This run uses the ASAP7 PDK with modified .lib files. The gates' delay, capacitance and power values were changed, so the results differ from those of the original ASAP7. The other PDK files (.lef, .gds, wire RC) are unchanged.

$ cat config.mk
export PLATFORM = asap7
export DESIGN_NAME = uart_tx_ctrl_flat
export DESIGN_NICKNAME = d
export VERILOG_FILES = /design/src/rtl/uart_pkg.sv /design/src/rtl/uart_tx_ctrl_if.sv /design/src/rtl/rr_arbiter.sv /design/src/rtl/uart_tx_ctrl.sv /design/src/flat_wrapper.sv
export SDC_FILE = /design/constraint.sdc
export NUM_CORES = 1
export LEC_CHECK = 0
export ABC_CLOCK_PERIOD_IN_PS = 540
export BUFFER_PORTS_ARGS = -buffer_cell BUFx3_ASAP7_75t_R
export CAP_MARGIN = 20
export CORE_ASPECT_RATIO = 0.9
export CORE_MARGIN = 2.5
export CORE_UTILIZATION = 53
export CORNER = WC
export CTS_CLUSTER_SIZE = 12
export DETAILED_ROUTE_END_ITERATION = 8
export GPL_ROUTABILITY_DRIVEN = 1
export PLACE_DENSITY = 0.85
export SYNTH_ARGS = -nofsm -noshare
export SYNTH_HDL_FRONTEND = slang
export SYNTH_SLANG_ARGS = --single-unit
export WC_NLDM_LIB_FILES = /design/modified/asap7sc7p5t_AO_RVT_SS_nldm_211120.lib /design/modified/asap7sc7p5t_INVBUF_RVT_SS_nldm_220122.lib /design/modified/asap7sc7p5t_OA_RVT_SS_nldm_211120.lib /design/modified/asap7sc7p5t_SIMPLE_RVT_SS_nldm_211120.lib /design/modified/asap7sc7p5t_SEQ_RVT_SS_nldm_220123.lib
$ cat constraint.sdc
# times in ps, capacitances in fF
create_clock -name clk -period 540 [get_ports clk]
set_input_delay 54 -clock clk [delete_from_list [all_inputs] [get_ports clk]]
set_output_delay 54 -clock clk [all_outputs]
set_load 10 [all_outputs]
$ cat src/rtl/uart_pkg.sv
// Shared types and defaults for the UART transmit controller.
// The optional parity stage is selected at build time with UART_TX_PARITY_EN.
package uart_pkg;

  localparam int DVSR_W = 11;
  localparam int DBIT_DEFAULT = 8;
  localparam int OVS_DEFAULT = 16;
  localparam int SB_TICK_DEFAULT = 16;
  localparam logic [DVSR_W-1:0] DVSR_RST_DEFAULT = 11'd53;

  typedef enum logic [2:0] {
    IDLE   = 3'd0,
    START  = 3'd1,
    DATA   = 3'd2,
    PARITY = 3'd3,
    STOP   = 3'd4
  } tx_state_t;

  // Even parity over the data bits; callers zero-extend narrower words.
  function automatic logic even_parity(input logic [31:0] d);
    return ^d;
  endfunction

endpackage

$ cat src/rtl/uart_tx_ctrl_if.sv
// Requester handshake and divisor-write bundle between the bus-side UART
// registers (master) and the transmit controller (slave).
interface uart_tx_ctrl_if
  import uart_pkg::*;
#(
  parameter int NUM_REQ = 2,
  parameter int DBIT    = DBIT_DEFAULT
);

  logic [NUM_REQ-1:0]      req_valid;
  logic [NUM_REQ*DBIT-1:0] req_data;
  logic [NUM_REQ-1:0]      req_ready;
  logic [DVSR_W-1:0]       dvsr_wdata;
  logic                    dvsr_we;

  modport master (
    output req_valid, req_data, dvsr_wdata, dvsr_we,
    input  req_ready
  );

  modport slave (
    input  req_valid, req_data, dvsr_wdata, dvsr_we,
    output req_ready
  );

endinterface

$ cat src/rtl/rr_arbiter.sv
// Round-robin arbiter: grants the lowest requesting index at or after the
// rotating pointer; the pointer moves past the winner only when enabled.
module rr_arbiter #(
  parameter  int NUM_REQ = 2,
  localparam int IW      = (NUM_REQ > 1) ? $clog2(NUM_REQ) : 1
) (
  input  logic               clk,
  input  logic               reset_n,
  input  logic [NUM_REQ-1:0] req,
  input  logic               en,
  output logic [NUM_REQ-1:0] gnt,
  output logic [IW-1:0]      gnt_idx,
  output logic               any
);

  logic [IW-1:0] ptr_r;
  logic [IW-1:0] idx_s;
  logic          found_s;

  // Search requests starting from the pointer, wrapping once around.
  always_comb begin
    int j;
    idx_s   = '0;
    found_s = 1'b0;
    j       = 0;
    for (int k = 0; k < NUM_REQ; k++) begin
      j = int'(ptr_r) + k;
      if (j >= NUM_REQ) begin
        j = j - NUM_REQ;
      end else begin
        j = j;
      end
      if (!found_s && req[j]) begin
        found_s = 1'b1;
        idx_s   = IW'(j);
      end else begin
        found_s = found_s;
      end
    end
  end

  // One-hot grant, only while the owner allows arbitration.
  always_comb begin
    if (en && found_s) begin
      gnt = {{(NUM_REQ-1){1'b0}}, 1'b1} << idx_s;
    end else begin
      gnt = '0;
    end
    gnt_idx = idx_s;
    any     = found_s;
  end

  // Rotating pointer register.
  always_ff @(posedge clk or negedge reset_n) begin
    if (!reset_n) begin
      ptr_r <= '0;
    end else if (en && found_s) begin
      ptr_r <= (idx_s == IW'(NUM_REQ - 1)) ? '0 : idx_s + IW'(1);
    end else begin
      ptr_r <= ptr_r;
    end
  end

endmodule

$ cat src/rtl/uart_tx_ctrl.sv
// UART transmit controller: arbitrates requesters, serialises 8N1 frames off
// the oversampling tick and owns the baud divisor. Parity via UART_TX_PARITY_EN.
module uart_tx_ctrl
  import uart_pkg::*;
#(
  parameter  int                NUM_REQ  = 2,
  parameter  int                DBIT     = DBIT_DEFAULT,
  parameter  int                OVS      = OVS_DEFAULT,
  parameter  int                SB_TICK  = SB_TICK_DEFAULT,
  parameter  logic [DVSR_W-1:0] DVSR_RST = DVSR_RST_DEFAULT,
  localparam int                IW       = (NUM_REQ > 1) ? $clog2(NUM_REQ) : 1
) (
  input  logic              clk,
  input  logic              reset_n,
  uart_tx_ctrl_if.slave     bus,
  output logic [DVSR_W-1:0] dvsr,
  input  logic              tick,
  output logic              tx,
  output logic              busy,
  output logic [IW-1:0]     grant_id
);

  localparam int         NW        = (DBIT > 1) ? $clog2(DBIT) : 1;
  localparam logic [3:0] S_LAST    = 4'(OVS - 1);
  localparam logic [3:0] STOP_LAST = 4'(SB_TICK - 1);
  localparam logic [NW-1:0] N_LAST = NW'(DBIT - 1);
`ifdef UART_TX_PARITY_EN
  localparam tx_state_t AFTER_DATA = PARITY;
`else
  localparam tx_state_t AFTER_DATA = STOP;
`endif

  tx_state_t          state_r, state_s;
  logic [3:0]         s_r, s_s;
  logic [NW-1:0]      n_r, n_s;
  logic [DBIT-1:0]    shift_r, shift_s;
  logic [DBIT-1:0]    sel_data_s;
  logic               tx_r, tx_s;
  logic               busy_r;
  logic [IW-1:0]      grant_id_r;
  logic [DVSR_W-1:0]  dvsr_r, pend_r;
  logic               pend_v_r;
  logic [NUM_REQ-1:0] gnt_s;
  logic [IW-1:0]      idx_s;
  logic               any_s;
  logic               arb_en_s;
  logic               grant_s;
  logic               entering_idle_s;
`ifdef UART_TX_PARITY_EN
  logic               par_r;
`endif

  assign arb_en_s        = (state_r == IDLE);
  assign grant_s         = arb_en_s && any_s;
  assign entering_idle_s = (state_r != IDLE) && (state_s == IDLE);

  rr_arbiter #(.NUM_REQ(NUM_REQ)) u_arb (
    .clk     (clk),
    .reset_n (reset_n),
    .req     (bus.req_valid),
    .en      (arb_en_s),
    .gnt     (gnt_s),
    .gnt_idx (idx_s),
    .any     (any_s)
  );

  // Accept pulse is combinational so the winner sees it in the granting cycle.
  always_comb begin
    if (reset_n) begin
      bus.req_ready = gnt_s;
    end else begin
      bus.req_ready = '0;
    end
  end

  // Byte of the current winner.
  always_comb begin
    sel_data_s = '0;
    for (int i = 0; i < NUM_REQ; i++) begin
      if (gnt_s[i]) begin
        sel_data_s = bus.req_data[i*DBIT +: DBIT];
      end else begin
        sel_data_s = sel_data_s;
      end
    end
  end

  // Frame sequencer: next state, tick counter, bit counter and shifter.
  always_comb begin
    state_s = state_r;
    s_s     = s_r;
    n_s     = n_r;
    shift_s = shift_r;
    case (state_r)
      IDLE: begin
        s_s = 4'd0;
        if (grant_s) begin
          state_s = START;
          n_s     = '0;
          shift_s = sel_data_s;
        end else begin
          state_s = IDLE;
        end
      end
      START: begin
        if (tick) begin
          if (s_r == S_LAST) begin
            s_s     = 4'd0;
            n_s     = '0;
            state_s = DATA;
          end else begin
            s_s = s_r + 4'd1;
          end
        end else begin
          s_s = s_r;
        end
      end
      DATA: begin
        if (tick) begin
          if (s_r == S_LAST) begin
            s_s     = 4'd0;
            shift_s = {1'b0, shift_r[DBIT-1:1]};
            if (n_r == N_LAST) begin
              state_s = AFTER_DATA;
            end else begin
              n_s = n_r + NW'(1);
            end
          end else begin
            s_s = s_r + 4'd1;
          end
        end else begin
          s_s = s_r;
        end
      end
`ifdef UART_TX_PARITY_EN
      PARITY: begin
        if (tick) begin
          if (s_r == S_LAST) begin
            s_s     = 4'd0;
            state_s = STOP;
          end else begin
            s_s = s_r + 4'd1;
          end
        end else begin
          s_s = s_r;
        end
      end
`endif
      STOP: begin
        if (tick) begin
          if (s_r == STOP_LAST) begin
            s_s     = 4'd0;
            state_s = IDLE;
          end else begin
            s_s = s_r + 4'd1;
          end
        end else begin
          s_s = s_r;
        end
      end
      default: begin
        state_s = IDLE;
        s_s     = 4'd0;
      end
    endcase
  end

  // Line level for the upcoming cycle, registered so tx is glitch-free.
  always_comb begin
    case (state_s)
      IDLE:    tx_s = 1'b1;
      START:   tx_s = 1'b0;
      DATA:    tx_s = shift_s[0];
`ifdef UART_TX_PARITY_EN
      PARITY:  tx_s = par_r;
`endif
      STOP:    tx_s = 1'b1;
      default: tx_s = 1'b1;
    endcase
  end

  // Sequencer and output registers.
  always_ff @(posedge clk or negedge reset_n) begin
    if (!reset_n) begin
      state_r    <= IDLE;
      s_r        <= 4'd0;
      n_r        <= '0;
      shift_r    <= '0;
      tx_r       <= 1'b1;
      busy_r     <= 1'b0;
      grant_id_r <= '0;
    end else begin
      state_r    <= state_s;
      s_r        <= s_s;
      n_r        <= n_s;
      shift_r    <= shift_s;
      tx_r       <= tx_s;
      busy_r     <= (state_s != IDLE);
      grant_id_r <= grant_s ? idx_s : grant_id_r;
    end
  end

`ifdef UART_TX_PARITY_EN
  // Parity is fixed at accept time, before the shifter consumes the byte.
  always_ff @(posedge clk or negedge reset_n) begin
    if (!reset_n) begin
      par_r <= 1'b0;
    end else if (grant_s) begin
      par_r <= even_parity(32'(sel_data_s));
    end else begin
      par_r <= par_r;
    end
  end
`endif

  // Divisor: writes during a frame (or its granting cycle) wait for IDLE entry.
  always_ff @(posedge clk or negedge reset_n) begin
    if (!reset_n) begin
      dvsr_r   <= DVSR_RST;
      pend_r   <= '0;
      pend_v_r <= 1'b0;
    end else if (entering_idle_s) begin
      if (bus.dvsr_we) begin
        dvsr_r <= bus.dvsr_wdata;
      end else if (pend_v_r) begin
        dvsr_r <= pend_r;
      end else begin
        dvsr_r <= dvsr_r;
      end
      pend_v_r <= 1'b0;
    end else if (bus.dvsr_we) begin
      if (arb_en_s && !grant_s) begin
        dvsr_r <= bus.dvsr_wdata;
      end else begin
        pend_r   <= bus.dvsr_wdata;
        pend_v_r <= 1'b1;
      end
    end else begin
      dvsr_r <= dvsr_r;
    end
  end

  assign dvsr     = dvsr_r;
  assign tx       = tx_r;
  assign busy     = busy_r;
  assign grant_id = grant_id_r;

endmodule

$ cat src/flat_wrapper.sv
// flat-port wrapper written by rule: the top's interface ports become plain ports
module uart_tx_ctrl_flat import uart_pkg::*;
#(
  parameter  int                NUM_REQ  = 2,
  parameter  int                DBIT     = DBIT_DEFAULT,
  parameter  int                OVS      = OVS_DEFAULT,
  parameter  int                SB_TICK  = SB_TICK_DEFAULT,
  parameter  logic [DVSR_W-1:0] DVSR_RST = DVSR_RST_DEFAULT,
  localparam int                IW       = (NUM_REQ > 1) ? $clog2(NUM_REQ) : 1
)
  (clk, reset_n, dvsr, tick, tx, busy, grant_id, bus_req_valid, bus_req_data, bus_dvsr_wdata, bus_dvsr_we, bus_req_ready);
  uart_tx_ctrl_if #(.NUM_REQ(NUM_REQ), .DBIT(DBIT)) bus_i ();
  input  logic clk;
  input  logic reset_n;
  output logic [DVSR_W-1:0] dvsr;
  input  logic tick;
  output logic tx;
  output logic busy;
  output logic [IW-1:0] grant_id;
  input wire logic [$bits(bus_i.req_valid)-1:0] bus_req_valid;
  input wire logic [$bits(bus_i.req_data)-1:0] bus_req_data;
  input wire logic [$bits(bus_i.dvsr_wdata)-1:0] bus_dvsr_wdata;
  input wire logic [$bits(bus_i.dvsr_we)-1:0] bus_dvsr_we;
  output wire logic [$bits(bus_i.req_ready)-1:0] bus_req_ready;
  assign bus_i.req_valid = bus_req_valid;
  assign bus_i.req_data = bus_req_data;
  assign bus_i.dvsr_wdata = bus_dvsr_wdata;
  assign bus_i.dvsr_we = bus_dvsr_we;
  assign bus_req_ready = bus_i.req_ready;
  uart_tx_ctrl #(.NUM_REQ(NUM_REQ), .DBIT(DBIT), .OVS(OVS), .SB_TICK(SB_TICK), .DVSR_RST(DVSR_RST)) u_core (.clk(clk), .reset_n(reset_n), .bus(bus_i), .dvsr(dvsr), .tick(tick), .tx(tx), .busy(busy), .grant_id(grant_id));
endmodule
$ cat asap7_excerpts/config.mk
# Excerpt of asap7/config.mk
# A value set with ?= is a default, which the design's own settings replace.
export DONT_USE_CELLS          = *x1p*_ASAP7* *xp*_ASAP7*
export DONT_USE_CELLS          += SDF* ICG*
export IO_PLACER_H             ?= M4
export IO_PLACER_V             ?= M5
export MIN_ROUTING_LAYER       ?= M2
export MIN_CLK_ROUTING_LAYER   ?= M4
export MAX_ROUTING_LAYER       ?= M7
$ cat asap7_excerpts/tech.lef
# Excerpt of asap7/lef/asap7_tech_1x_201209.lef
LAYER M1
  TYPE ROUTING ;
  DIRECTION VERTICAL ;
  PITCH 0.036 ;
  WIDTH 0.018 ;
END M1
LAYER M2
  TYPE ROUTING ;
  DIRECTION HORIZONTAL ;
  WIDTH 0.018 ;
  PITCH 0.045 0.036 ;
END M2
LAYER M3
  TYPE ROUTING ;
  DIRECTION VERTICAL ;
  PITCH 0.036 ;
  WIDTH 0.018 ;
END M3
LAYER M4
  TYPE ROUTING ;
  DIRECTION HORIZONTAL ;
  PITCH 0.048 ;
  WIDTH 0.024 ;
END M4
LAYER M5
  TYPE ROUTING ;
  DIRECTION VERTICAL ;
  PITCH 0.048 ;
  WIDTH 0.024 ;
END M5
LAYER M6
  TYPE ROUTING ;
  DIRECTION HORIZONTAL ;
  PITCH 0.064 ;
  WIDTH 0.032 ;
END M6
LAYER M7
  TYPE ROUTING ;
  DIRECTION VERTICAL ;
  PITCH 0.064 ;
  WIDTH 0.032 ;
  TYPE ROUTING ;
  DIRECTION VERTICAL ;
END M7
# Excerpt of asap7/lef/asap7sc7p5t_28_R_1x_220121a.lef
SITE asap7sc7p5t
  CLASS CORE ;
  SIZE 0.054 BY 0.270 ;
END asap7sc7p5t
$ cat asap7_excerpts/setRC.tcl
# Excerpt of asap7/setRC.tcl
# kohm/um and fF/um, for estimates until the routed wires are extracted.
set_layer_rc -layer M2 -resistance 4.62311E-02 -capacitance 1.84542E-01
set_layer_rc -layer M3 -resistance 3.63251E-02 -capacitance 1.53955E-01
set_layer_rc -layer M4 -resistance 2.03083E-02 -capacitance 1.89434E-01
set_layer_rc -layer M5 -resistance 1.93005E-02 -capacitance 1.71593E-01
set_layer_rc -layer M6 -resistance 1.18619E-02 -capacitance 1.76146E-01
set_layer_rc -layer M7 -resistance 1.25311E-02 -capacitance 1.47030E-01
set_wire_rc -signal -resistance 3.23151E-02 -capacitance 1.73323E-01
set_wire_rc -clock -resistance 5.13971E-02 -capacitance 1.44549E-01
$ cat asap7_excerpts/modified/cells.lib
/* modified .lib (not the original values) */
/* An excerpt, not the whole library; the values are the modified ones that the flow read. Cells:
   for some kinds of gate, the type with the most total area after synthesis of the first run. Some
   cells of the worst setup path after synthesis of the first run are included. Delay tables are
   given for some arcs of that path, cut to the rows and columns near its slews and loads. Where
   several tables fit an arc's edges, the slowest sets its delay; tables that set no delay on this
   path are left out. Further tables are examples, with their first few index points only. Units and
   nominal conditions, the same in each file, are given once. Other cells, attributes and tables are
   omitted. */
/* /design/modified/asap7sc7p5t_AO_RVT_SS_nldm_211120.lib (modified) */
library (asap7sc7p5t_AO_RVT_SS_nldm_211120) {
  delay_model : table_lookup;
  capacitive_load_unit (1,ff);
  leakage_power_unit : "1pW";
  time_unit : "1ps";
  voltage_unit : "1V";
  nom_voltage : 0.63;
  lu_table_template (delay_template_7x7_x1) {
    variable_1 : input_net_transition;
    variable_2 : total_output_net_capacitance;
  }
  cell (AOI211x1_ASAP7_75t_R) {
    area : 0.17496;
    pin (Y) {
      direction : output;
      function : "(!A1 * !B * !C) + (!A2 * !B * !C)";
      timing () {
        related_pin : "B";
        timing_sense : negative_unate;
        timing_type : combinational;
        when : "(!A1 * A2 * !C)";
        cell_rise (delay_template_7x7_x1) {
          index_1 ("10, 20, 40");
          index_2 ("2.88, 5.76");
          values ( \
            "44.4534, 73.9744", \
            "47.053, 76.5316", \
            "51.9985, 81.6444" \
          );
        }
      }
    }
    pin (A1) {
      direction : input;
      capacitance : 0.966128;
      rise_capacitance : 0.96283;
      fall_capacitance : 0.966128;
    }
    pin (A2) {
      direction : input;
      capacitance : 1.07043;
      rise_capacitance : 1.05837;
      fall_capacitance : 1.07043;
    }
    pin (B) {
      direction : input;
      capacitance : 1.04155;
      rise_capacitance : 1.03046;
      fall_capacitance : 1.04155;
    }
    pin (C) {
      direction : input;
      capacitance : 1.1486;
      rise_capacitance : 1.1486;
      fall_capacitance : 1.14498;
    }
  }
  cell (AOI22x1_ASAP7_75t_R) {
    area : 0.1458;
    leakage_power () {
      value : 4510.31;
    }
    pin (Y) {
      direction : output;
      function : "(!A1 * !B1) + (!A1 * !B2) + (!A2 * !B1) + (!A2 * !B2)";
    }
    pin (A1) {
      direction : input;
      capacitance : 1.25432;
      rise_capacitance : 1.25432;
      fall_capacitance : 1.2377;
    }
    pin (A2) {
      direction : input;
      capacitance : 1.42505;
      rise_capacitance : 1.42505;
      fall_capacitance : 1.42448;
    }
    pin (B1) {
      direction : input;
      capacitance : 1.14443;
      rise_capacitance : 1.14443;
      fall_capacitance : 1.14078;
    }
    pin (B2) {
      direction : input;
      capacitance : 1.3187;
      rise_capacitance : 1.3065;
      fall_capacitance : 1.3187;
    }
  }
}
/* /design/modified/asap7sc7p5t_INVBUF_RVT_SS_nldm_220122.lib (modified) */
library (asap7sc7p5t_INVBUF_RVT_SS_nldm_211120) {
  lu_table_template (delay_template_7x7_x1) {
    variable_1 : input_net_transition;
    variable_2 : total_output_net_capacitance;
  }
  power_lut_template (power_template_7x7_x1) {
    variable_1 : input_transition_time;
    variable_2 : total_output_net_capacitance;
  }
  cell (BUFx4f_ASAP7_75t_R) {
    area : 0.11664;
    pin (Y) {
      direction : output;
      function : "A";
      timing () {
        related_pin : "A";
        timing_sense : positive_unate;
        timing_type : combinational;
        cell_fall (delay_template_7x7_x1) {
          index_1 ("40, 80");
          index_2 ("2.88, 5.76, 11.52, 23.04");
          values ( \
            "47.2302, 52.884, 62.4876, 80.0697", \
            "60.1282, 66.1389, 76.0662, 94.0007" \
          );
        }
      }
    }
    pin (A) {
      direction : input;
      capacitance : 1.06245;
      rise_capacitance : 1.06245;
      fall_capacitance : 1.06156;
    }
  }
  cell (BUFx6f_ASAP7_75t_R) {
    area : 0.1458;
    leakage_power () {
      value : 5544.56;
    }
    pin (Y) {
      direction : output;
      function : "A";
    }
    pin (A) {
      direction : input;
      capacitance : 1.25355;
      rise_capacitance : 1.25355;
      fall_capacitance : 1.25218;
    }
  }
  cell (INVx1_ASAP7_75t_R) {
    area : 0.04374;
    leakage_power () {
      value : 905.162;
    }
    pin (Y) {
      direction : output;
      function : "!A";
      internal_power () {
        related_pin : "A";
        rise_power (power_template_7x7_x1) {
          index_1 ("5, 10, 20");
          index_2 ("0.72, 1.44, 2.88");
          values ( \
            "0.062321, 0.063283, 0.063967", \
            "0.0605394, 0.0619107, 0.0627169", \
            "0.0584981, 0.0594462, 0.0604565" \
          );
        }
      }
    }
    pin (A) {
      direction : input;
      capacitance : 0.792909;
      rise_capacitance : 0.792909;
      fall_capacitance : 0.792013;
    }
  }
  cell (INVx2_ASAP7_75t_R) {
    area : 0.05832;
    pin (Y) {
      direction : output;
      function : "!A";
      timing () {
        related_pin : "A";
        timing_sense : negative_unate;
        timing_type : combinational;
        cell_fall (delay_template_7x7_x1) {
          index_1 ("80, 160");
          index_2 ("2.88, 5.76, 11.52");
          values ( \
            "24.3601, 33.7791, 47.4568", \
            "32.9846, 46.2269, 65.6357" \
          );
        }
      }
    }
    pin (A) {
      direction : input;
      capacitance : 1.51982;
      rise_capacitance : 1.51982;
      fall_capacitance : 1.51748;
    }
  }
}
/* /design/modified/asap7sc7p5t_OA_RVT_SS_nldm_211120.lib (modified) */
library (asap7sc7p5t_OA_RVT_SS_nldm_211120) {
  lu_table_template (delay_template_7x7_x1) {
    variable_1 : input_net_transition;
    variable_2 : total_output_net_capacitance;
  }
  cell (OA211x2_ASAP7_75t_R) {
    area : 0.11664;
    leakage_power () {
      value : 4287.42;
    }
    pin (Y) {
      direction : output;
      function : "(A1 * B * C) + (A2 * B * C)";
      timing () {
        related_pin : "A1";
        timing_sense : positive_unate;
        timing_type : combinational;
        cell_rise (delay_template_7x7_x1) {
          index_1 ("5, 10, 20");
          index_2 ("1.44, 2.88");
          values ( \
            "29.1321, 34.156", \
            "30.2005, 35.212", \
            "32.4807, 37.5069" \
          );
        }
      }
    }
    pin (A1) {
      direction : input;
      capacitance : 0.561122;
      rise_capacitance : 0.558067;
      fall_capacitance : 0.561122;
    }
    pin (A2) {
      direction : input;
      capacitance : 0.59694;
      rise_capacitance : 0.59694;
      fall_capacitance : 0.596382;
    }
    pin (B) {
      direction : input;
      capacitance : 0.452528;
      rise_capacitance : 0.452528;
      fall_capacitance : 0.446319;
    }
    pin (C) {
      direction : input;
      capacitance : 0.465193;
      rise_capacitance : 0.465193;
      fall_capacitance : 0.456654;
    }
  }
}
/* /design/modified/asap7sc7p5t_SIMPLE_RVT_SS_nldm_211120.lib (modified) */
library (asap7sc7p5t_SIMPLE_RVT_SS_nldm_211120) {
  lu_table_template (delay_template_7x7_x1) {
    variable_1 : input_net_transition;
    variable_2 : total_output_net_capacitance;
  }
  power_lut_template (power_template_7x7_x1) {
    variable_1 : input_transition_time;
    variable_2 : total_output_net_capacitance;
  }
  cell (AND3x1_ASAP7_75t_R) {
    area : 0.08748;
    leakage_power () {
      value : 1990.3;
    }
    pin (Y) {
      direction : output;
      function : "(A * B * C)";
      timing () {
        related_pin : "A";
        timing_sense : positive_unate;
        timing_type : combinational;
        cell_rise (delay_template_7x7_x1) {
          index_1 ("5, 10");
          index_2 ("0.72, 1.44, 2.88");
          values ( \
            "25.8904, 30.6002, 38.7711", \
            "26.8677, 31.5498, 39.744" \
          );
        }
      }
    }
    pin (A) {
      direction : input;
      capacitance : 0.801055;
      rise_capacitance : 0.798687;
      fall_capacitance : 0.801055;
    }
    pin (B) {
      direction : input;
      capacitance : 0.746254;
      rise_capacitance : 0.746254;
      fall_capacitance : 0.732897;
    }
    pin (C) {
      direction : input;
      capacitance : 0.745101;
      rise_capacitance : 0.745101;
      fall_capacitance : 0.729162;
    }
  }
  cell (NAND2x1_ASAP7_75t_R) {
    area : 0.08748;
    leakage_power () {
      value : 1142.29;
    }
    pin (Y) {
      direction : output;
      function : "(!A) + (!B)";
      timing () {
        related_pin : "A";
        timing_sense : negative_unate;
        timing_type : combinational;
        cell_rise (delay_template_7x7_x1) {
          index_1 ("10, 20, 40");
          index_2 ("1.44, 2.88, 5.76");
          values ( \
            "16.1867, 23.2448, 37.1231", \
            "18.8406, 25.8989, 39.851", \
            "24.4072, 31.5881, 45.2646" \
          );
        }
      }
      internal_power () {
        related_pin : "B";
        rise_power (power_template_7x7_x1) {
          index_1 ("5, 10");
          index_2 ("0.72, 1.44, 2.88");
          values ( \
            "0.0743203, 0.076645, 0.078336", \
            "0.071268, 0.0741787, 0.0761947" \
          );
        }
      }
    }
    pin (A) {
      direction : input;
      capacitance : 1.26711;
      rise_capacitance : 1.26711;
      fall_capacitance : 1.22262;
    }
    pin (B) {
      direction : input;
      capacitance : 1.26649;
      rise_capacitance : 1.26636;
      fall_capacitance : 1.26649;
    }
  }
  cell (NOR2x1_ASAP7_75t_R) {
    area : 0.08748;
    leakage_power () {
      value : 2191.1;
    }
    pin (Y) {
      direction : output;
      function : "(!A * !B)";
      timing () {
        related_pin : "B";
        timing_sense : negative_unate;
        timing_type : combinational;
        cell_fall (delay_template_7x7_x1) {
          index_1 ("20, 40, 80");
          index_2 ("2.88, 5.76");
          values ( \
            "19.2781, 29.5727", \
            "24.7687, 35.0735", \
            "33.8536, 46.2824" \
          );
        }
      }
    }
    pin (A) {
      direction : input;
      capacitance : 1.14705;
      rise_capacitance : 1.11397;
      fall_capacitance : 1.14705;
    }
    pin (B) {
      direction : input;
      capacitance : 1.1659;
      rise_capacitance : 1.1659;
      fall_capacitance : 1.1638;
    }
  }
  cell (OR2x2_ASAP7_75t_R) {
    area : 0.08748;
    leakage_power () {
      value : 2024.85;
    }
    pin (Y) {
      direction : output;
      function : "(A) + (B)";
      timing () {
        related_pin : "A";
        timing_sense : positive_unate;
        timing_type : combinational;
        cell_rise (delay_template_7x7_x1) {
          index_1 ("5, 10");
          index_2 ("1.44, 2.88");
          values ( \
            "19.8785, 23.922", \
            "21.3135, 25.3531" \
          );
        }
      }
    }
    pin (A) {
      direction : input;
      capacitance : 0.657517;
      rise_capacitance : 0.645854;
      fall_capacitance : 0.657517;
    }
    pin (B) {
      direction : input;
      capacitance : 0.676681;
      rise_capacitance : 0.676681;
      fall_capacitance : 0.675283;
    }
  }
  cell (TIEHIx1_ASAP7_75t_R) {
    area : 0.04374;
    leakage_power () {
      value : 2.15547;
    }
    pin (H) {
      direction : output;
      function : "1";
    }
  }
  cell (XNOR2x2_ASAP7_75t_R) {
    area : 0.16038;
    leakage_power () {
      value : 5083.94;
    }
    pin (Y) {
      direction : output;
      function : "(A * B) + (!A * !B)";
      timing () {
        related_pin : "A";
        timing_sense : positive_unate;
        timing_type : combinational;
        when : "B";
        cell_rise (delay_template_7x7_x1) {
          index_1 ("5, 10, 20");
          index_2 ("1.44, 2.88, 5.76");
          values ( \
            "22.5581, 26.7212, 33.9144", \
            "23.4943, 27.6589, 34.8527", \
            "25.3394, 29.4964, 36.6925" \
          );
        }
      }
    }
    pin (A) {
      direction : input;
      capacitance : 1.38937;
      rise_capacitance : 1.38812;
      fall_capacitance : 1.38937;
    }
    pin (B) {
      direction : input;
      capacitance : 1.32254;
      rise_capacitance : 1.32254;
      fall_capacitance : 1.19142;
    }
  }
}
/* /design/modified/asap7sc7p5t_SEQ_RVT_SS_nldm_220123.lib (modified) */
library (asap7sc7p5t_SEQ_RVT_SS_nldm_220123) {
  lu_table_template (delay_template_7x7) {
    variable_1 : input_net_transition;
    variable_2 : total_output_net_capacitance;
  }
  power_lut_template (passive_power_template_7x1) {
    variable_1 : input_transition_time;
  }
  cell (DFFASRHQNx1_ASAP7_75t_R) {
    area : 0.37908;
    leakage_power () {
      value : 7848.6;
    }
    pin (QN) {
      direction : output;
      function : "IQN";
      timing () {
        related_pin : "CLK";
        timing_sense : non_unate;
        timing_type : rising_edge;
        cell_fall (delay_template_7x7) {
          index_1 ("5, 10");
          index_2 ("0.72, 1.44, 2.88");
          values ( \
            "70.7039, 78.9346, 91.4267", \
            "72.3161, 80.5654, 93.06" \
          );
        }
      }
    }
    pin (CLK) {
      direction : input;
      capacitance : 0.520778;
      rise_capacitance : 0.520778;
      fall_capacitance : 0.520075;
      internal_power () {
        when : "(!D * !RESETN * !SETN * !QN)";
        rise_power (passive_power_template_7x1) {
          index_1 ("5, 10, 20");
          values ( \
            "0.127361, 0.126418, 0.124924" \
          );
        }
      }
    }
    pin (D) {
      direction : input;
      capacitance : 0.633373;
      rise_capacitance : 0.633373;
      fall_capacitance : 0.626032;
    }
    pin (RESETN) {
      direction : input;
      capacitance : 0.84483;
      rise_capacitance : 0.84483;
      fall_capacitance : 0.841279;
    }
    pin (SETN) {
      direction : input;
      capacitance : 1.23169;
      rise_capacitance : 1.23169;
      fall_capacitance : 1.23108;
    }
    ff (IQN,IQNN) {
      clear : "!SETN";
      clocked_on : "CLK";
      next_state : "!D";
      preset : "!RESETN";
    }
  }
}
(results with the modified .lib)
# --- Word-level counts from Yosys, hierarchy flattened ---
# Cells that the tools add are included.
# W data, S select, Z words.
word_totals:
  register_bits: 45
classes:
  reduce_logical: 21
  order_cmp: 4
  add_sub_neg: 6
  shifts: 1
  mux: 49
  n_bitwise: 2
  n_eq_ne: 15
op_table:
  columns: ["operator", "count"]
  rows:
  - ["$lt A32 B3 Y1 const B", 2]
  - ["$mux W32", 2]
  - ["$mux W11", 5]
  - ["$mux W8", 5]
  - ["$mux W3", 13]
  - ["$pmux W8 S2", 1]
  - ["$mux W1", 15]
  - ["$mux W4", 3]
  - ["$pmux W3 S4", 1]
  - ["$pmux W3 S3", 1]
  - ["$reduce_bool A3 Y1", 3]
  - ["$ne A2 B1 Y1 const B", 4]
  - ["$ne A2 B2 Y1 const B", 4]
  - ["$reduce_bool A2 Y1", 4]
  - ["$reduce_and A7 Y1", 1]
  - ["$eq A3 B1 Y1 const B", 2]
  - ["$eq A3 B2 Y1 const B", 2]
  - ["$eq A3 B3 Y1 const B", 2]
  - ["$logic_not A3 Y1", 2]
  - ["$reduce_and A3 Y1", 2]
  - ["$add A4 B1 Y4 const B", 1]
  - ["$eq A4 B4 Y1 const B", 1]
  - ["$logic_and A1 B1 Y1", 4]
  - ["$mux W2", 2]
  - ["14 further kinds", 16]

# --- Longest topological paths before layout ---
# Gate-level depths: netlist of the first run.
depth:
  ltp_word: 16
  ltp_mapped: 8

# --- Hierarchy ---
# Synthesis of the first run repeated with hierarchy kept, for this count alone.
hier_totals:
  cells_unflattened: 260
  hier_area_um2: 36.392
by_module_without_submodules:
  columns: ["mod", "n_inst", "area_each_um2", "cells_per_inst"]
  rows:
  - ["uart_tx_ctrl", 1, 35.094, 249]
  - ["rr_arbiter", 1, 1.298, 11]

# --- Worst setup path after synthesis of the first run ---
# OpenSTA, ideal clock, no wires.
synth_path:
  path_kind: "flip-flop to flip-flop"
  start: "register u_core.state_r[1]"
  end: "register u_core.pend_r[0]"
  path_stages_with_launch: 9
  period_less_slack_ps: 440.9
  arrival_time_ps: 410.6
  slack_ps: 99.1
  cell_sequence: "DFFASRHQNx1 BUFx4f NAND2x1 NOR2x1 AOI211x1 INVx2 NAND2x1 BUFx6f AO21x2"
synth_via:
  elab_chain_cells: 8
  elab_cells_between_ends: 22
  classes_between: "3 x eq/ne; 9 x mux; 2 x bitwise; 8 x reduce/logical"
synth_rtl:
  columns: ["item", "line", "text"]
  rows:
  - ["start, declared", "uart_tx_ctrl.sv:33", "tx_state_t state_r, state_s;"]
  - ["start signal, assigned", "uart_tx_ctrl.sv:193", "state_r <= state_s;"]
  - ["$mux W3 / $logic_not A3 Y1 (equally long branches)", "uart_tx_ctrl.sv:123, uart_tx_ctrl.sv:53, uart_tx_ctrl.sv:94", null]
  - ["$mux W3 / $logic_and A1 B1 Y1 (equally long branches)", "uart_tx_ctrl.sv:120, uart_tx_ctrl.sv:54", null]
  - ["$mux W3 / $mux W1 (equally long branches)", "uart_tx_ctrl.sv:119, uart_tx_ctrl.sv:97", null]
  - ["$pmux W3 S4", "uart_tx_ctrl.sv:94", "case (state_r)"]
  - ["$logic_not A3 Y1", "uart_tx_ctrl.sv:55", "assign entering_idle_s = (state_r != IDLE) && (state_s == IDLE);"]
  - ["$logic_and A1 B1 Y1", "uart_tx_ctrl.sv:55", null]
  - ["$not A1 Y1 (no line)", null, null]
  - ["$reduce_and A3 Y1 (no line) *", null, null]
  - ["end signal, assigned", "uart_tx_ctrl.sv:235", "pend_r <= bus.dvsr_wdata;"]
  - ["end, declared", "uart_tx_ctrl.sv:41", "logic [DVSR_W-1:0] dvsr_r, pend_r;"]
# Mark *: on every way between the ends. The rest lies on a longest branch, timed or not.
# A chain may end at the register's enable or synchronous reset.

# --- Worst setup path in the final report of the first run ---
layout_path:
  start: "register u_core.state_r[1]"
  end: "output port bus_req_ready[0]"
layout_via:
  elab_chain_cells: 4
layout_rtl:
  columns: ["item", "line", "text"]
  rows:
  - ["$logic_not A3 Y1", "uart_tx_ctrl.sv:53", "assign arb_en_s = (state_r == IDLE);"]
  - ["$logic_and A1 B1 Y1", "rr_arbiter.sv:44", "if (en && found_s) begin"]
  - ["$mux W2", "rr_arbiter.sv:44", null]
  - ["$mux W2", "uart_tx_ctrl.sv:69", "if (reset_n) begin"]
  - ["end, declared", "flat_wrapper.sv:24", "output wire logic [$bits(bus_i.req_ready)-1:0] bus_req_ready;"]
# No other way between the ends.

# --- Use of the excerpt's cells after synthesis of the first run ---
synth_cell_usage:
  columns: ["lib_cell", "count", "area_um2"]
  rows:
  - ["DFFASRHQNx1", 45, 17.059]
  - ["NAND2x1", 25, 2.187]
  - ["INVx1", 49, 2.143]
  - ["OA211x2", 14, 1.633]
  - ["AOI22x1", 10, 1.458]
  - ["AND3x1", 14, 1.225]
  - ["BUFx6f", 4, 0.583]
  - ["NOR2x1", 6, 0.525]
  - ["OR2x2", 4, 0.350]
  - ["AOI211x1", 1, 0.175]
  - ["XNOR2x2", 1, 0.160]
  - ["BUFx4f", 1, 0.117]
  - ["INVx2", 2, 0.117]
  - ["TIEHIx1", 1, 0.044]
  - ["other types (20)", 78, 8.471]
  - ["all cells", 255, 36.246]

# --- Worst setup path after synthesis of the first run, arc by arc ---
# OpenSTA, ideal clock, no wires.
synth_path_start:
  path_kind: "flip-flop to flip-flop"
  launch_clock_arrival_ps: 0.0
synth_arcs:
  columns: ["lib_cell", "arc", "edges", "input_slew_ps", "fanout", "load_cap_fF", "cell_delay_ps", "out_arrival_ps"]
  rows:
  - ["DFFASRHQNx1", "CLK -> QN", "rise -> fall", 0.0, 2, 1.79, 80.4, 80.4]
  - ["BUFx4f", "A -> Y", "fall -> fall", 42.8, 10, 9.67, 60.3, 140.7]
  - ["NAND2x1", "A -> Y", "fall -> rise", 38.7, 5, 4.48, 38.8, 179.5]
  - ["NOR2x1", "B -> Y", "rise -> fall", 57.2, 3, 2.98, 29.1, 208.5]
  - ["AOI211x1", "B -> Y", "fall -> rise", 31.0, 4, 3.82, 59.4, 268.0]
  - ["INVx2", "A -> Y", "rise -> fall", 101.8, 5, 5.89, 37.5, 305.5]
  - ["NAND2x1", "B -> Y", "fall -> rise", 40.7, 2, 1.92, 24.7, 330.1]
  - ["BUFx6f", "A -> Y", "rise -> rise", 32.9, 10, 7.18, 44.0, 374.1]
  - ["AO21x2", "A2 -> Y", "rise -> rise", 29.0, 1, 0.63, 36.5, 410.6]
synth_capture:
  arrival_time_ps: 410.6
  required_ps: 509.7
  slack_ps: 99.1

(results with the modified .lib)
==> results of run 1 <==
-- cells in the mapped netlist (6+ instances only) --
cell type    number
AO21x2            9
BUFx2             7
AO222x2           6
NAND2x1          25
AND2x2            6
AND3x1           14
INVx1            49
AOI22x1          10
NOR2x1            6
OA211x2          14
DFFASRHQNx1      45
AO21x1           13
OA21x2           10
-- repair_timing --
action / 4_1_cts / 5_1_grt
setup endpoints to repair: 0 / 0
endpoints found under the hold margin: 25 / 6
hold buffers: 14 / 9
resized for setup: 0 / 0
-- placed cells by master, fill, tap and decap left out --
| cell type | Yosys | layout |
|---|---|---|
| AO21x1 | 13 | 13 |
| AO221x1 | 2 | 2 |
| OAI21x1 | 4 | 4 |
| INVx1 | 49 | 49 |
| XNOR2x2 | 1 | 1 |
| DFFASRHQNx1 | 45 | 45 |
| OA21x2 | 10 | 10 |
| BUFx3 | 3 | 49 |
| AOI211x1 | 1 | 1 |
| AND3x2 | 1 | 1 |
| AO21x2 | 9 | 9 |
| OR3x1 | 3 | 3 |
| AND3x1 | 14 | 14 |
| INVx3 | 0 | 1 |
| BUFx5 | 0 | 1 |
| BUFx2 | 7 | 31 |
| OR2x2 | 4 | 4 |
| AO211x2 | 1 | 1 |
| AND2x2 | 6 | 6 |
| AO22x1 | 2 | 2 |
| AO222x2 | 6 | 6 |
| AOI22x1 | 10 | 10 |
| INVx2 | 2 | 2 |
| NOR2x1 | 6 | 6 |
| AND4x1 | 2 | 2 |
| AO32x1 | 1 | 1 |
| OR4x1 | 1 | 1 |
| AOI21x1 | 3 | 3 |
| XOR2x2 | 1 | 1 |
| TIEHIx1 | 1 | 45 |
| BUFx4f | 1 | 1 |
| OR5x1 | 2 | 2 |
| OA211x2 | 14 | 14 |
| NAND2x1 | 25 | 25 |
-- layout make-up --
cell class | count | area [um2]
fillers | 341 | 20.4
well taps | 56 | 1.63
inverters | 51 | 2.26
clock buffers | 7 | 0.554
flip-flops and latches | 45 | 17.1
multi-input cells | 142 | 15.1
repair buffers | 75 | 6.23
tie cells | 45 | 1.97
clock inverters | 1 | 0.0729
-- through the flow --
stage / TNS (ps) / power [mW] / hold WS (ps) / setup slack [ps] / instances
after floorplan: 0 / 0.215 / 16.3 / 99.1 / 299
after global placement: 0 / 0.240 / 79.4 / 60.6 / 391
after detailed placement: 0 / 0.242 / 80.5 / 51.7 / 391
after CTS: 0 / 0.280 / 2.17 / 19.0 / 413
after global routing: -1.76 / 0.292 / 0.000458 / -1.76 / 422
final: 0 / 0.279 / 6.64 / 19.7 / 422
-- worst reg2reg max path, stage by stage (launching register included) --
cell,delay (ps)
DFFASRHQNx1,146
NAND2x1,61
NOR2x1,34
AOI211x1,60
INVx2,54
NAND2x1,68
AO21x2,59
-- kinds of logic after synthesis --
logic type	synth area share, %
xor+xnor	0.885
simple gates	15.8
other cells	0.121
buf+inv	11.0
compound gates	25.1
flops	47.1
-- metal layers --
layer	GRT usage, %	up-vias	share of wire, %
M1	-	1029	-
M6	0	0	0
M7	0	-	0
M3	9.21	184	46
M5	3.38	2	10
M4	1.76	61	11
M2	10.3	1390	33
-- registers in the layout, indices dropped and copies added, names as in the netlist, 3 cells and up --
register and flops:
u_core.dvsr 11, u_core.n_r 3, u_core.pend_r 11, u_core.s_r 4, u_core.shift_r 8, u_core.state_r 3
-- worst paths after layout --
kind	start	endpoint	cells past startpoint
max in group asynchronous	reset_n	u_core.tx	2
min reg2reg	u_core.dvsr[4]	u_core.dvsr[4]	1
min	bus_dvsr_wdata[4]	u_core.dvsr[4]	4
max reg2reg	u_core.state_r[1]	u_core.pend_r[10]	6
max	u_core.state_r[1]	bus_req_ready[0]	4
min in group asynchronous	reset_n	u_core.dvsr[7]	2
-- report_power, final --
part	switching (mW)	internal, mW
Sequential	0.0262	0.0693
Clock	0.0269	0.00963
Combinational	0.104	0.0427
Total	0.157	0.122
==> run summary, run 1 <==
Via Count: 2666
wire per inst: 1.77 um
Distinct cells, synth: 34
CP startpoint kind: flop
highest clock rate: 1920 MHz
drt pass-1 iters: 4
clock tree buffer depth: 2
Placer Congestion: 0.561
Worst VDD drop: 1.74 mV
P_leak: 676 nW
Max stage delay on crit path: 144 ps
DP Area: 42.6 um2
sequential area share after synthesis: 47.1%
Final Cell Area: 44.9 um2
clk slew on worst S/H paths: 84 ps
reg-to-reg setup timing slack: 31 ps
status: finished, final reports clean
DRT antenna net count: 0
Synth Register Bits: 45
vias per cell: 6.32
CP max stage cell: DFFASRHQNx1
Iteration-0 DRC Markers: 78
WP data arrival: 466 ps
Tcrit/Tclk final: 96.3%
DRT M2 WL: 245 um
routed wl M3: 342 um
CP Buf/Inv Count: 1
Synth top area share: 47.1%
crit path cell chain: AND3x2 -> OA211x2 -> AND2x2 -> BUFx3
Power Dens Cells: 6220 nW/um2
GRT Util Overall: 5.00%
top post-synthesis cells by area: DFFASRHQNx1 47%, NAND2x1 6.0%, INVx1 5.9%, OA211x2 4.5%, AOI22x1 4.0%
hold crit path type: primary input to flop
CTS tree: built
wire length on M4: 81 um
Slew Limit Fails: 0
worst-path fanout max: 10
IO Pins: 49
# diodes: 0
final hold vios: 0
final wirelength: 748 um
setup bufs post-CTS: 0
root buffer cell: BUFx2
num rows: 28
Final Critical Period: 520 ps
CTS buffer count: 5
post-detail-place hpwl: 572 um
Async SR Flop Fraction: 100%
max_cap viols: 0
Net count, final: 398
die area: 176 um2
Worst slew margin: 40.4%
Worst-Skew Late Latency: 110 ps
DRC viols: 0
worst-margin pin slew: 191 ps
Setup violations, final: 0
Layout Skew: 13.4 ps
CTS H-Tree Depth: 2
largest net degree at the start of global routing: 46
syn_area_per_cell: 0.142 um2
# port buffers: 48
Die X: 13.7 um
Initial Util: 55.5%
Die Y-Extent: 12.8 um
first-pass GRT wire length: 1.16 mm
Top Family by Delay on Critical Path: flip-flops
crit end category: output pin
clock sinks: 45
gr ovfl total: 0
worst endpoint required time: 486 ps
Synth Warn #: 1
Syn-to-layout area delta: 23.9%
post-synth top area cell: DFFASRHQNx1
kind of critical path: flop to output pin
cell area after synthesis: 36.2 um2
share of layout cells above drive strength 1: 37.7%
Main synth FF type: DFFASRHQNx1
Core Region: 65.3 um2
Finished Core Util: 68.8%
vias in the first global route: 2381
Cells after Synth: 255
Note: power is estimated with default switching activity, not from simulation.
==> run 2: changes to the inputs <==
--- a/config.mk
+++ b/config.mk
@@ -5,6 +5,7 @@
 export SDC_FILE = /design/constraint.sdc
 export NUM_CORES = 1
 export LEC_CHECK = 0
+export ABC_AREA = 1
 export ABC_CLOCK_PERIOD_IN_PS = 540
 export BUFFER_PORTS_ARGS = -buffer_cell BUFx3_ASAP7_75t_R
 export CAP_MARGIN = 20
(results with the modified .lib)
==> run summary, run 2 <==
Non-Filler Instances: 491
crit end category: output pin
share of layout cells above drive strength 1: 36.0%
status: finished, final reports clean
Layout Skew: 13.7 ps
Die Y-Extent: 13.2 um
drt pass-1 iters: 4
Main synth FF type: DFFASRHQNx1
Distinct cells, synth: 31
Worst-Skew Late Latency: 111 ps
Net count, final: 465
Max stage delay on crit path: 112 ps
most frequent cells in the layout: 67 x INVx1, 54 x BUFx2, 49 x BUFx3
first-pass GRT wire length: 1.33 mm
Slew Limit Fails: 0
most frequent cell after synthesis: INVx1
DRT antenna net count: 0
Cells after Synth: 291
hold crit path type: primary input to flop
Async SR Flop Fraction: 100%
root buffer cell: BUFx2
CP max stage cell: DFFASRHQNx1
P_leak: 724 nW
Synth top area share: 43.0%
vias per cell: 5.78
cell area after synthesis: 39.7 um2
worst endpoint required time: 486 ps
sequential area share after synthesis: 43.0%
Setup violations, final: 0
die area: 187 um2
Cells after DPL: 436
Synth Warn #: 1
Final Critical Period: 505 ps
crit path cell chain: NAND2x1 -> NOR2x1 -> INVx1 -> NOR2x2 -> AND2x2 -> BUFx3
CTS tree: built
clk slew on worst S/H paths: 87 ps
top post-synthesis cells by count: 67 x INVx1, 45 x DFFASRHQNx1, 43 x OAI21x1, 25 x NAND2x1, 20 x NOR2x1
final wirelength: 793 um
num rows: 29
most common cell after layout, fill and taps aside: INVx1
DRC viols: 0
reg-to-reg setup timing slack: 43 ps
hold_ws: 10.8 ps
WP data arrival: 451 ps
wire per inst: 1.62 um
worst-margin pin slew: 243 ps
Core Region: 71.0 um2
highest clock rate: 1980 MHz
post-detail-place hpwl: 614 um
CTS H-Tree Depth: 2
Synth Register Bits: 45
final hold vios: 0
Die X: 14.1 um
Tcrit/Tclk final: 93.5%
clock sinks: 45
GRT Util Overall: 5.39%
Worst VDD drop: 2.54 mV
Fillers: 346
post-synth top area cell: DFFASRHQNx1
vias in the first global route: 2728
CP startpoint kind: flop
syn_area_per_cell: 0.136 um2
Via Count: 2837
Placer Congestion: 0.568
gr ovfl total: 0
RSZ-0062 raised after global routing: false
kind of critical path: flop to output pin
Iteration-0 DRC Markers: 85
top post-synthesis cells by area: DFFASRHQNx1 43%, OAI21x1 13%, INVx1 7.4%, NAND2x1 5.5%, NAND2x2 4.8%
max_cap viols: 0
CTS buffer count: 5
Initial Util: 55.9%
# diodes: 0
Worst slew margin: 23.9%
total chip power: 0.384 mW
largest net degree at the start of global routing: 37
Syn-to-layout area delta: 27.6%
# port buffers: 48
IO Pins: 49
clock tree buffer depth: 2
setup TNS: 0 ps
Power Dens Cells: 7580 nW/um2
worst-path fanout max: 10
Finished Core Util: 71.4%
-- run 2: logic make-up after synthesis --
family,Yosys count,synth area share [%]
other cells,1,0.110
flops,45,43.0
simple gates,90,24.3
xor+xnor,1,0.404
buf+inv,81,11.5
compound gates,73,20.8
-- run 2: power by group --
group	switching [mW]	total, mW	internal (mW)
logic	0.185	0.248	0.0621
clock network	0.0278	0.0374	0.00965
registers	0.0259	0.0988	0.0727
-- run 2: critical path, delay by kind of cell, from the launching register on --
kind | cells | cell delay, ps
buf+inv | 2 | 96
simple gates | 4 | 130
flops | 1 | 112
-- run 2: final timing paths --
| kind | from | endpoint | depth (start not counted) |
|---|---|---|---|
| min in group asynchronous | reset_n | u_core.shift_r[6] | 3 |
| hold / removal | bus_dvsr_we | u_core.dvsr[2] | 4 |
| setup reg to reg | u_core.state_r[0] | u_core.dvsr[7] | 11 |
| setup / recovery | u_core.state_r[1] | bus_req_ready[1] | 6 |
| hold reg to reg | u_core.dvsr[6] | u_core.dvsr[6] | 3 |
| max in group asynchronous | reset_n | u_core.dvsr[5] | 3 |
-- run 2: per-layer routing --
| metal | GRT usage [%] | up-vias | routed length (um) |
|---|---|---|---|
| M7 | 0 | - | 0 |
| M6 | 0 | 0 | 0 |
| M5 | 1.81 | 0 | 39 |
| M4 | 2.98 | 34 | 99 |
| M3 | 10.0 | 175 | 375 |
| M2 | 11.6 | 1500 | 279 |
| M1 | - | 1128 | - |
-- run 2: stage by stage --
step	setup WS (ps)	instance area [um2]
3_5_place_dp	82.1	46.6
4_1_cts	0.0689	50.3
5_1_grt	12.5	50.7
3_3_place_gp	93.7	46.6
2_1_floorplan	113	41.6
6_report	35.4	50.7
-- run 2: timing repair --
action | in CTS | in global routing
endpoints found under the hold margin | 45 | 0
gates resized for setup | 0 | 1
endpoints found under the setup margin | 1 | 1
setup buffers | 1 | 4
hold buffers | 42 | 0
-- run 2: area by class of cell --
class,instances,area (um2),share of cell area [%]
Multi-Input combinational cell,164,18.1,35.7
Sequential cell,45,17.1,33.6
Timing Repair Buffer,98,7.90,15.6
Inverter,73,3.34,6.59
Tie cell,45,1.97,3.88
Tap cell,58,1.69,3.34
Clock buffer,7,0.554,1.09
Clock inverter,1,0.0729,0.144
==> run 3: changes to the inputs <==
--- a/config.mk
+++ b/config.mk
@@ -16,6 +16,7 @@
 export CTS_CLUSTER_SIZE = 12
 export DETAILED_ROUTE_END_ITERATION = 8
 export GPL_ROUTABILITY_DRIVEN = 1
+export MAX_ROUTING_LAYER = M5
 export PLACE_DENSITY = 0.85
 export SYNTH_ARGS = -nofsm -noshare
 export SYNTH_HDL_FRONTEND = slang
(results with the modified .lib)
==> run summary, run 3 (same netlist as run 2, synthesis figures left out) <==
Worst-Skew Late Latency: 109 ps
max_cap viols: 0
Setup WS pre-CTS: 84.0 ps
hold crit path type: primary input to flop
vias in the first global route: 2545
Die X: 14.1 um
# diodes: 0
num rows: 29
wire length on M4: 108 um
share of layout cells above drive strength 1: 35.6%
most frequent cells in the layout: 67 x INVx1, 54 x BUFx2, 49 x BUFx3
Worst slew margin: 24.6%
Syn-to-layout area delta: 27.3%
final wirelength: 790 um
Fillers: 323
Iteration-0 DRC Markers: 69
vias per cell: 5.64
Initial Util: 55.9%
IO Pins: 49
P_leak: 717 nW
post-detail-place hpwl: 615 um
root buffer cell: BUFx2
first-pass GRT wire length: 1.24 mm
wire per inst: 1.61 um
most common cell after layout, fill and taps aside: INVx1
kind of critical path: flop to output pin
CTS buffer count: 5
Placer Congestion: 0.619
clk slew on worst S/H paths: 83 ps
CTS tree: built
clock tree buffer depth: 2
Tcrit/Tclk final: 96.2%
Worst VDD drop: 2.50 mV
# port buffers: 48
DRT antenna net count: 0
Layout Skew: 14.7 ps
CTS H-Tree Depth: 2
DP Area: 46.6 um2
Die Y-Extent: 13.2 um
Slew Limit Fails: 0
worst-path fanout max: 10
die area: 187 um2
DRT M2 WL: 276 um
Via Count: 2763
crit end category: output pin
WP data arrival: 466 ps
Setup violations, final: 0
Final Cell Area: 50.6 um2
worst endpoint required time: 486 ps
Power Dens Cells: 7530 nW/um2
status: finished, final reports clean
highest clock rate: 1920 MHz
Post-CTS Resized: 0
Final Critical Period: 520 ps
routed wl M3: 370 um
worst-margin pin slew: 241 ps
clock sinks: 45
largest net degree at the start of global routing: 37
drt pass-1 iters: 4
reg-to-reg setup timing slack: 28 ps
worst setup margin: 20.3 ps
DRC viols: 0
CP startpoint kind: flop
gr ovfl total: 0
hold_ws: 13.9 ps
Net count, final: 465
final hold vios: 0
GRT Util Overall: 6.56%
Core Region: 71.0 um2
[run 3: cell count changes in the layout (fill, tap and decap cells not counted)]
cell and change:
INVx3 -1, NOR2x1 +1, NOR2x2 -1
[run 3: critical path, stage by stage (launching register included)]
cell and delay (ps):
DFFASRHQNx1 126, INVx2 24, NOR2x1 27, INVx1 38, NOR2x1 49, AND2x2 37
BUFx3 53
[run 3: stage by stage]
step                total power, mW  setup TNS, ps  cells  util, %
floorplan                     0.311              0    335        -
global placement              0.337              0    436     65.6
detailed placement            0.341              0    436     65.6
CTS                           0.379              0    466     68.7
global route                  0.397          -1.74    490     71.2
finish                        0.381              0    490     71.2
[run 3: timing repair]
item | 4_1_cts | 5_1_grt
setup endpoints to repair | 0 | 1
hold buffers | 23 | 19
endpoints found under the hold margin | 43 | 17
setup buffers | 0 | 5
[run 3: where the power goes]
group          internal, mW  leakage, nW  switching (mW)  total, mW
Combinational        0.0613          499           0.184      0.245
Clock               0.00917         7.39          0.0261     0.0353
Sequential           0.0727          210          0.0272      0.100
[run 3: layout make-up]
class / count / area (um2) / area share, %
Multi-Input combinational cell: 164 / 18.1 / 35.7
Sequential cell: 45 / 17.1 / 33.7
Timing Repair Buffer: 98 / 7.90 / 15.6
Inverter: 73 / 3.34 / 6.60
Tie cell: 45 / 1.97 / 3.89
Tap cell: 58 / 1.69 / 3.34
Clock buffer: 7 / 0.554 / 1.10
[run 3: layer usage]
layer	global-route usage (%)	vias up	share of wire, %
M6	-	0	0
M1	-	1128	-
M5	1.75	0	4.4
M2	10.6	1455	35
M4	3.28	33	14
M3	9.21	147	47
M7	-	-	0
[run 3: worst paths after layout]
check                                     to  cells past startpoint               from
max reg2reg                   u_core.dvsr[1]                     11  u_core.state_r[0]
max in group asynchronous     u_core.dvsr[0]                      3            reset_n
min in group asynchronous  u_core.shift_r[0]                      3            reset_n
min reg2reg                   u_core.dvsr[2]                      3   u_core.pend_r[2]
max                         bus_req_ready[1]                      6  u_core.state_r[0]
min                           u_core.dvsr[2]                      4        bus_dvsr_we
